### src/rtl/sipo_deserializer.sv
`default_nettype none
// ============================================================================
//  Module      : sipo_deserializer
//  Description : Serial-in, parallel-out receiver. Collects one bit per clock
//                while shift is high, LSB first, and presents each completed
//                WIDTH-bit word on a held bus with a valid/ready handshake.
//                A sticky overrun flag records words completed on top of an
//                unconsumed word; resync realigns the word boundary.
//  Revision    : 1.0 - initial release
// ============================================================================
module sipo_deserializer #(
    parameter int WIDTH = 4,
    parameter int CNT_W = 5
) (
    input  logic             clk,
    input  logic             rst,
    input  logic             din,
    input  logic             shift,
    input  logic             resync,
    output logic [WIDTH-1:0] q,
    output logic             valid,
    input  logic             ready,
    output logic             overrun,
    output logic [CNT_W-1:0] bit_cnt
);

    localparam logic [CNT_W-1:0] c_last_bit = CNT_W'(WIDTH - 1);
    localparam logic [CNT_W-1:0] c_one      = CNT_W'(1);

    logic [WIDTH-1:0] r_sr;
    logic [WIDTH-1:0] r_q;
    logic             r_valid;
    logic             r_overrun;
    logic [CNT_W-1:0] r_bit_cnt;

    logic [WIDTH-1:0] w_sr_next;
    logic             w_take_bit;
    logic             w_complete;

    // New bits enter at the top so the first-received bit ends up in bit 0.
    assign w_sr_next  = {din, r_sr[WIDTH-1:1]};
    // resync wins over shift: a bit presented on a resync edge is dropped.
    assign w_take_bit = shift && !resync;
    assign w_complete = w_take_bit && (r_bit_cnt == c_last_bit);

    // Shift register, bit counter, output word and handshake flags.
    always_ff @(posedge clk) begin
        if (rst) begin
            r_sr      <= '0;
            r_q       <= '0;
            r_valid   <= 1'b0;
            r_overrun <= 1'b0;
            r_bit_cnt <= '0;
        end else begin
            if (resync) begin
                r_sr      <= '0;
                r_bit_cnt <= '0;
            end else if (shift) begin
                r_sr      <= w_sr_next;
                r_bit_cnt <= w_complete ? '0 : (r_bit_cnt + c_one);
            end

            // A completing word always lands in q; the old word is only lost
            // (and flagged) when it was not being accepted on this same edge.
            if (w_complete) begin
                r_q     <= w_sr_next;
                r_valid <= 1'b1;
                if (r_valid && !ready) begin
                    r_overrun <= 1'b1;
                end
            end else if (r_valid && ready) begin
                r_valid <= 1'b0;
            end
        end
    end

    assign q       = r_q;
    assign valid   = r_valid;
    assign overrun = r_overrun;
    assign bit_cnt = r_bit_cnt;

endmodule
`default_nettype wire

### config.mk
export PLATFORM = asap7
export DESIGN_NAME = sipo_deserializer
export DESIGN_NICKNAME = d
export VERILOG_FILES = /design/src/rtl/sipo_deserializer.sv
export SDC_FILE = /design/constraint.sdc
export NUM_CORES = 1
export LEC_CHECK = 0
export BUFFER_PORTS_ARGS = -buffer_cell BUFx2_ASAP7_75t_R
export CAP_MARGIN = 20
export CORE_UTILIZATION = 51
export CORNER = BC
export CTS_CLUSTER_SIZE = 40
export DETAILED_ROUTE_END_ITERATION = 8
export PLACE_DENSITY = 0.77
export SKIP_CTS_REPAIR_TIMING = 1
export SLEW_MARGIN = 20
export SYNTH_ARGS = -nofsm -noshare
export SYNTH_HDL_FRONTEND = slang
export SYNTH_SLANG_ARGS = --single-unit
### constraint.sdc
# times in ps, capacitances in fF
create_clock -name clk -period 183 [get_ports clk]
set_input_delay 18.3 -clock clk [delete_from_list [all_inputs] [get_ports clk]]
set_output_delay 18.3 -clock clk [all_outputs]
set_load 5 [all_outputs]
==> metrics.cfg, run 1 <==
[worst_hold_path]
hold_class = primary input to flop
min_from = ready
whs_endpoint = overrun
min_path_cells = 3

[timing]
finalSetupViolCount = 0
min_period_ps = 167.9
skew_ps = 2.266
slew-limit-headroom = 0.8254
report.final.slew_viol_count = 0
fmax_ghz = 5.957
rsz0062_at_grt = false
worst_pin_slew_ps = 55.86
finalHoldViolCount = 0
setup_tns_ps = 0
hold_ws_ps = 3.259
min_period_over_period = 0.9173

[cells_and_area]
regArea_um2 = 4.082
drive_gt1_frac = 0.4545
multi_input_area_um2 = 3.762
diodes = 0
nFillCells = 100
synthToLayoutAreaGrowth_pct = 25.42
final_nets = 95

[placed_design]
portBuffers = 16
place.gp.congestion = 0.5052
hpwl_um = 105.2

[pwr]
power.density_nw_per_um2 = 18760
p_total_mw = 0.2079
p_leak_nw = 7.008
peakVddDrop_mv = 4.109

[setup_path]
critPathKind = flop to flop
cp.arrival_ps = 191
worstPathCellList = OR2x2, OR5x1, OR3x1, AOI21x1
cpPeakStageDelay_ps = 56
worstReg2RegEnd = overrun
reg2regPathDepth = 4
r2r_slack_ps = 15
r2r-start = bit_cnt[0]
crit_fanout = 10
required_ps = 206
critPathSlowestCell = OR5x1
critPathCaptureType = flop
critical_path.startpoint_type = flop

[floorplanning]
die_x_um = 6.162
io_pins = 17
die-area_um2 = 37.97
core_um2 = 16.62
die_h_um = 6.162
num_rows = 15
initial_core_util = 0.5316

[logic_synthesis]
synth-seq-cells = 14
syn_area_um2 = 8.835
synth_cells = 68
syn_nets = 74
avgSynthCellArea_um2 = 0.1299
yosysSeqAreaShare = 0.4620
yosys_warnings = 1
synth_cell_types = 20

[clocking]
htreeDepth = 1
numClockSinks = 14
cts_tree = built
cts.clk_slew.worst_paths_ps = 19
cts_root_buffer = BUFx2
clock_latency_ps = 31
clockBufferDepth = 2
numCtsBuffers = 3

[global_routing]
grt_busiest_layer = M2
grt_pass1_vias = 614
grt_max_degree = 11
gr-usage-m4 = 0.02955
grt-ovfl-total = 0
grtUsagem2 = 0.1057
grt_pass1_wl_um = 231
grt_usage = 0.04992
gr-usage-m3 = 0.08207

[detailed_routing]
wl_m3_um = 54
totalWireLength_um = 130
routed_via_density = 5.034
m2Wirelength_um = 50
drc = 0
wl_per_cell_um = 1.102
dr.pass1.iters = 3
drtIter0Drc = 6
wl_m4_um = 14
vias = 594
postRouteAntennaNets = 0

[outcome]
outcome = finished clean

[run]
max_cap_violations = 0

[worst max-delay path, delay by kind of cell (launching register included)]
kind             cells  cell delay (ps)
flip-flops           1               44
AND/OR/NAND/NOR      3              105
AO/OA/AOI/OAI        1                9
[cells by family after synthesis]
| group | after synthesis | synth area share |
|---|---|---|
| AOI/OAI and AO/OA | 12 | 0.1518 |
| DFF | 14 | 0.4620 |
| and+or+nand+nor | 22 | 0.2376 |
| xor gates and xnor gates | 2 | 0.03630 |
| buffers and inverters | 18 | 0.1122 |
[cell type report]
cell class                      count  area share
Timing Repair Buffer               18      0.1197
Sequential cell                    14      0.3684
Multi-Input combinational cell     36      0.3395
Tap cell                           30     0.07895
Inverter                           16     0.06316
Clock buffer                        4     0.03026
[worst max-delay path by stage]
| stage | from | endpoint | slack, ps |
|---|---|---|---|
| final | bit_cnt[0] | overrun | 15 |
| after global routing | bit_cnt[0] | overrun | 11 |
| after CTS | bit_cnt[0] | overrun | 16 |
| after detailed placement | bit_cnt[0] | overrun | 15 |
| after global placement | bit_cnt[0] | overrun | 16 |
| after floorplan | bit_cnt[2] | overrun | 19 |
[metrics by stage]
step / utilization / setup slack (ps) / area (um^2) / std cells
floorplan: - / 19.34 / 8.835 / 68
global placement: 0.6421 / 16.00 / 10.67 / 113
detailed placement: 0.6421 / 15.00 / 10.67 / 113
CTS: 0.6623 / 15.71 / 11.01 / 117
global route: 0.6667 / 11.15 / 11.08 / 118
finish: 0.6667 / 15.13 / 11.08 / 118
[layout by cell type (no fill, tap or decap), types with 2 or more instances in the layout]
cell / instances
DFFHQNx1: 14
OA21x2: 2
OR2x2: 2
OA211x2: 7
BUFx2: 20
INVx1: 16
XNOR2x2: 2
AND2x2: 3
AND3x1: 2
NOR2x1: 2
NAND2x1: 7
[state kept, by name, summed over array words and instances (netlist names)]
register and cells:
overrun 1, valid 1, bit_cnt 5, q 4, r_sr 3
[power breakdown]
part	leakage, nW	switching (mW)	total, mW	internal, mW
logic	4.49	0.00839	0.0163	0.00786
clock network	0.217	0.0387	0.0740	0.0353
registers	2.30	0.00119	0.118	0.117
total	7.01	0.0483	0.208	0.160
[routing by layer]
layer,vias up,share of wire
M7,-,0
M6,0,0
M5,0,0.077
M4,12,0.11
M3,29,0.42
M2,297,0.38
M1,256,-
[Yosys cell counts (all sizes together)]
library cell  number  share of area
AO21               1         0.0099
OR4                1          0.012
OAI21              1          0.013
OA21               2          0.023
AND5               1          0.013
AND3               2          0.020
AND2               3          0.030
NOR2               2          0.020
AOI21              1          0.013
XNOR2              2          0.036
NAND2              8          0.086
INV               16          0.079
OA211              7          0.092
DFFHQN            14           0.46
OR5                1          0.013
OR2                2          0.020
OR3                2          0.025
BUF                2          0.033
No activity file was read; power rests on OpenSTA's default activity.
==> run 2: changes to the inputs <==
CELL_PAD_IN_SITES_DETAIL_PLACEMENT = 2   (was unset)
CELL_PAD_IN_SITES_GLOBAL_PLACEMENT = 2   (was unset)
CORE_ASPECT_RATIO = 0.75   (was unset)
CORE_UTILIZATION = 35   (was 51)
PLACE_DENSITY = unset   (was 0.77)
PLACE_DENSITY_LB_ADDON = 0.1   (was unset)
clock period = 215 ps   (was 183 ps; I/O delays follow)
==> metrics.cfg, run 2 (synthesized netlist as in run 1, its figures left out) <==
[detailed_routing]
dr.pass1.iters = 2  ; -1
totalWireLength_um = 165  ; +27%
routed.top_layer = M5
vias = 606  ; +2.0%
postRouteAntennaNets = 0  ; unchanged
drc = 0  ; unchanged
wl_per_cell_um = 1.410  ; +28%
wl_m3_um = 72  ; +33%
m2Wirelength_um = 70  ; +40%
wl_m4_um = 14  ; unchanged
drtIter0Drc = 22  ; +16
routed_via_density = 5.179  ; +2.9%

[timing]
rsz0062_at_grt = false
skew_ps = 1.725  ; -0.5411 ps
finalSetupViolCount = 0  ; unchanged
finalHoldViolCount = 0  ; unchanged
min_period_over_period = 0.7909  ; -0.1264
hold_ws_ps = 6.859  ; +3.599 ps
slew-limit-headroom = 0.8102  ; -0.01523
fmax_ghz = 5.881  ; -1.3%
final.setup.worst_slack_ps = 44.96  ; +29.83 ps
worst_pin_slew_ps = 60.73  ; +4.874 ps
setup_tns_ps = 0  ; unchanged
min_period_ps = 170.0  ; +2.171 ps
report.final.slew_viol_count = 0  ; unchanged

[setup_path]
reg2regPathDepth = 4  ; unchanged
critPathSlowestCell = OR5x1
critPathCaptureType = flop
critPathTopFamily = simple AND/OR/NAND/NOR gates
critPathKind = flop to flop
cp.arrival_ps = 194  ; +3 ps
path_buf_inv = 0  ; unchanged
crit_fanout = 10  ; unchanged
cpPeakStageDelay_ps = 57  ; about the same
crit_cells = 4  ; unchanged
critical_path.startpoint_type = flop
worstPathCellList = OR2x2, OR5x1, OR3x1, AOI21x1
required_ps = 239  ; +33 ps

[pwr]
p_leak_nw = 6.851  ; -2.2%
p_total_mw = 0.1787  ; -14%
peakVddDrop_mv = 4.808  ; +17%
power.density_nw_per_um2 = 16250  ; -13%

[global_routing]
grt_usage = 0.04419  ; -0.005724
grt-ovfl-total = 0  ; unchanged
grt_pass1_wl_um = 269  ; +16%
grt_max_degree = 11  ; unchanged
grt_pass1_vias = 638  ; +3.9%

[worst_hold_path]
hold_class = primary input to flop
min_path_cells = 3  ; unchanged

[clocking]
cts_tree = built
htreeDepth = 1  ; unchanged
cts_root_buffer = BUFx2
numClockSinks = 14  ; unchanged
clock_latency_ps = 32  ; about the same
cts.clk_slew.worst_paths_ps = 20  ; about the same
clockBufferDepth = 2  ; unchanged
numCtsBuffers = 3  ; unchanged

[cells_and_area]
final_cell_count_no_fill = 117  ; -0.85%
final_nets = 94  ; -1.1%
synthToLayoutAreaGrowth_pct = 24.43
multi_input_area_um2 = 3.762  ; unchanged
largest_reg_flops = 5  ; unchanged
drive_gt1_frac = 0.4483  ; -0.006270
layout_common_cells = BUFx2 (20), INVx1 (16), DFFHQNx1 (14), NAND2x1 (7), OA211x2 (7)
diodes = 0  ; unchanged
final_common_cell = BUFx2
nFillCells = 161  ; +61%
regArea_um2 = 4.082  ; unchanged

[floorplanning]
initial_core_util = 0.3811  ; -0.1504
core_um2 = 23.18  ; +39%
die_x_um = 7.801  ; +27%
die-area_um2 = 49.54  ; +30%
die_h_um = 6.351  ; +3.1%
io_pins = 17  ; unchanged
num_rows = 15  ; unchanged

[placed_design]
hpwl_um = 130.7  ; +24%
pre_cts_slack_ps = 43.85  ; +28.85 ps
place.gp.congestion = 0.4875  ; -3.5%
portBuffers = 16  ; unchanged
dpl.cell_count = 112  ; -0.88%

[run]
max_cap_violations = 0  ; unchanged

[outcome]
outcome = finished clean

-- run 2: changes by cell type in the layout (fill, tap and decap cells not counted) --
| cell | delta |
|---|---|
| BUFx3 | -1 |
-- run 2: path summary, 6_finish.rpt --
path / end / slack, ps / from
setup / recovery: overrun / 45 / bit_cnt[0]
hold / removal: overrun / 7 / ready
setup reg to reg: overrun / 45 / bit_cnt[0]
hold reg to reg: overrun / 38 / overrun
-- run 2: worst register-to-register path, stage delays in order, from the launching register on --
cell      delay [ps]
DFFHQNx1          44
OR2x2             22
OR5x1             57
OR3x1             29
AOI21x1            9
-- run 2: through the flow --
stage | cell area [um^2] | util
floorplan | 8.835 | -
global placement | 10.59 | 0.4566
detailed placement | 10.59 | 0.4566
CTS | 10.92 | 0.4711
global route | 10.99 | 0.4742
finish | 10.99 | 0.4742
-- run 2: layer usage --
| metal | up-vias | global-route usage |
|---|---|---|
| M1 | 254 | - |
| M2 | 319 | 0.09346 |
| M3 | 22 | 0.07859 |
| M4 | 11 | 0.02504 |
| M5 | 0 | 0.02232 |
| M6 | 0 | 0 |
| M7 | - | 0 |
-- run 2: power by group --
group | switching, mW | internal [mW]
Clock | 0.0343 | 0.0300
Sequential | 0.00101 | 0.0991
Combinational | 0.00749 | 0.00670
-- run 2: final cells by class --
class / count / area share
Sequential cell: 14 / 0.3714
Multi-Input combinational cell: 36 / 0.3422
Timing Repair Buffer: 17 / 0.1127
Tap cell: 30 / 0.07958
Inverter: 16 / 0.06366
Clock buffer: 4 / 0.03050
==> run 3: changes to the inputs <==
ABC_AREA = 1   (was unset)
CORE_UTILIZATION = 32   (was 35)
clock period = 135 ps   (was 215 ps; I/O delays follow)
==> metrics.cfg, run 3 <==
[setup_path]
critPathSlowestCell = DFFHQNx2
cp.arrival_ps = 117  ; -77 ps
critPathCaptureType = primary output
worstPathCellList = BUFx6f, INVx2, BUFx3
critPathKind = flop to primary output
required_ps = 122  ; -117 ps
crit_fanout = 5  ; -5
cpPeakStageDelay_ps = 46  ; -11 ps
critical_path.startpoint_type = flop

[global_routing]
grt_pass1_vias = 774  ; +21%
grt_max_degree = 9  ; -2
grt_usage = 0.04338  ; -0.0008123
grt_pass1_wl_um = 335  ; +25%
grt-ovfl-total = 0  ; unchanged

[floorplanning]
initial_core_util = 0.3409  ; -0.04022
num_rows = 18  ; +3
io_pins = 17  ; unchanged
die_x_um = 8.826  ; +13%
core_um2 = 32.81  ; +42%
die_h_um = 7.120  ; +12%
die-area_um2 = 62.84  ; +27%

[pwr]
seq_power_share = 0.558  ; -0.003
power.density_nw_per_um2 = 19810  ; +22%
p_total_mw = 0.2854  ; +60%
p_leak_nw = 9.594  ; +40%
p_clk_frac = 0.316  ; -0.044
peakVddDrop_mv = 3.966  ; -18%
p_switching_mw = 0.07296  ; +71%
internal_power_mw = 0.2124  ; +56%
swShare = 0.2557  ; +0.01622
combPwrFrac = 0.126  ; +0.047

[outcome]
outcome = finished clean

[detailed_routing]
postRouteAntennaNets = 0  ; unchanged
dr.pass1.iters = 3  ; +1
routed_via_density = 4.854  ; -6.3%
drc = 0  ; unchanged
wl_per_cell_um = 1.368  ; -3.0%
drtIter0Drc = 12  ; -45%
vias = 699  ; +15%
totalWireLength_um = 197  ; +19%

[timing]
fmax_ghz = 7.673
worst_pin_slew_ps = 52.63  ; -8.105 ps
min_period_over_period = 0.9654
rsz0062_at_grt = false
finalSetupViolCount = 0  ; unchanged
finalHoldViolCount = 0  ; unchanged
min_period_ps = 130.3
slew-limit-headroom = 0.8355  ; +0.02533
report.final.slew_viol_count = 0  ; unchanged
skew_ps = 2.625  ; +0.9002 ps

[logic_synthesis]
yosysSeqAreaShare = 0.3651  ; -0.09699
avgSynthCellArea_um2 = 0.1416  ; +9.0%
synth-seq-cells = 14  ; unchanged
synth_commonest_cells = DFFHQNx1 (14), INVx1 (13), OA21x2 (8)
synth.most_common_cell = DFFHQNx1
syn_area_um2 = 11.18  ; +27%
async_reset_ff_frac = 0  ; unchanged
yosys_warnings = 1  ; unchanged
synth_area_leader_cell = DFFHQNx1
netlist.area_leader.share = 0.3651  ; -0.09699
yosys-top-cells-area = DFFHQNx1 (37%), OA21x2 (7.3%), NAND3x1 (7.2%)
syn_nets = 85  ; +15%
synth_top_flop_cell = DFFHQNx1
synth_cells = 79  ; +16%
synth_cell_types = 22  ; +10%

[placed_design]
place.gp.congestion = 0.4568  ; -6.3%
portBuffers = 16  ; unchanged
hpwl_um = 165.9  ; +27%
place_area_um2 = 13.56  ; +28%

[cells_and_area]
drive_gt1_frac = 0.5093  ; +0.06098
final_common_cell = BUFx2
design_area_um2 = 14.41  ; +31%
layout_common_cells = BUFx2 (19), INVx1 (12), DFFHQNx1 (11), BUFx3 (11), OA21x2 (8)
final_nets = 115  ; +22%
synthToLayoutAreaGrowth_pct = 28.81
nFillCells = 223  ; +39%
diodes = 0  ; unchanged
largest_reg_flops = 5  ; unchanged

[clocking]
numClockSinks = 14  ; unchanged
cts.clk_slew.worst_paths_ps = 19  ; about the same
cts_tree = built
cts_root_buffer = BUFx2
numCtsBuffers = 3  ; unchanged
clockBufferDepth = 2  ; unchanged
htreeDepth = 1  ; unchanged
clock_latency_ps = 31  ; about the same

[run]
max_cap_violations = 0  ; unchanged

[worst_hold_path]
hold_class = primary input to flop

[run 3: cell count changes in the layout (fill, tap and decap cells not counted), moves of 3 or more]
| cell | change |
|---|---|
| OA21x2 | +6 |
| OA211x2 | -7 |
| NAND3x1 | +5 |
| AOI21x1 | +5 |
| OAI21x1 | +5 |
| DFFHQNx1 | -3 |
| INVx1 | -4 |
| DFFHQNx2 | +3 |
| BUFx3 | +11 |
[run 3: cells by family after synthesis]
family                 share of synthesized area
flip-flops                                0.3651
buffers and inverters                     0.1226
AO/OA/AOI/OAI                             0.1982
AND/OR/NAND/NOR                           0.3142
[run 3: per-stage QoR]
| stage | cells | util | hold WS (ps) | setup WS [ps] | TNS (ps) |
|---|---|---|---|---|---|
| floorplan | 79 | - | 18.62 | 0.3385 | 0 |
| global placement | 135 | 0.4133 | 33.53 | 7.103 | 0 |
| detailed placement | 135 | 0.4133 | 33.64 | 6.784 | 0 |
| CTS | 139 | 0.4222 | -1.818 | -19.44 | -27.96 |
| global route | 144 | 0.4391 | 2.856 | 0.05201 | 0 |
| finish | 144 | 0.4391 | 3.334 | 4.677 | 0 |
[run 3: worst max-delay path: cells and delay by family (launching register included)]
kind                   cells  cell delay [ps]
DFF                        1               46
buffers and inverters      3               38
[run 3: final cells by class]
class	count	area [um^2]	share of cell area
clock buffers	4	0.2916	0.02024
inverters	16	0.8602	0.05972
multi-input cells	46	5.730	0.3978
flip-flops and latches	14	4.126	0.2864
well taps	36	1.050	0.07287
repair buffers	28	2.347	0.1630
[run 3: worst paths after layout]
| path | slack, ps | from | endpoint | cells after the start |
|---|---|---|---|---|
| max reg2reg | 7 | bit_cnt[1] | q[0] | 5 |
| min | 3 | rst | q[1] | 3 |
| max | 5 | bit_cnt[3] | bit_cnt[3] | 3 |
| min reg2reg | 36 | overrun | overrun | 1 |
[run 3: power by group through the flow]
stage	logic [mW]	registers (mW)	clock network [mW]
2_1_floorplan	0.0273	0.165	0
3_3_place_gp	0.0353	0.165	0
3_5_place_dp	0.0356	0.165	0
4_1_cts	0.0357	0.159	0.0936
5_1_grt	0.0379	0.159	0.0987
6_report	0.0361	0.159	0.0902
[run 3: routing by layer]
| layer | wire, um | global-route usage | up-vias |
|---|---|---|---|
| M7 | 0 | 0 | - |
| M2 | 85 | 0.09326 | 361 |
| M3 | 88 | 0.07860 | 22 |
| M4 | 13 | 0.02252 | 11 |
| M5 | 9 | 0.01908 | 0 |
| M6 | 0 | 0 | 0 |
| M1 | - | - | 305 |
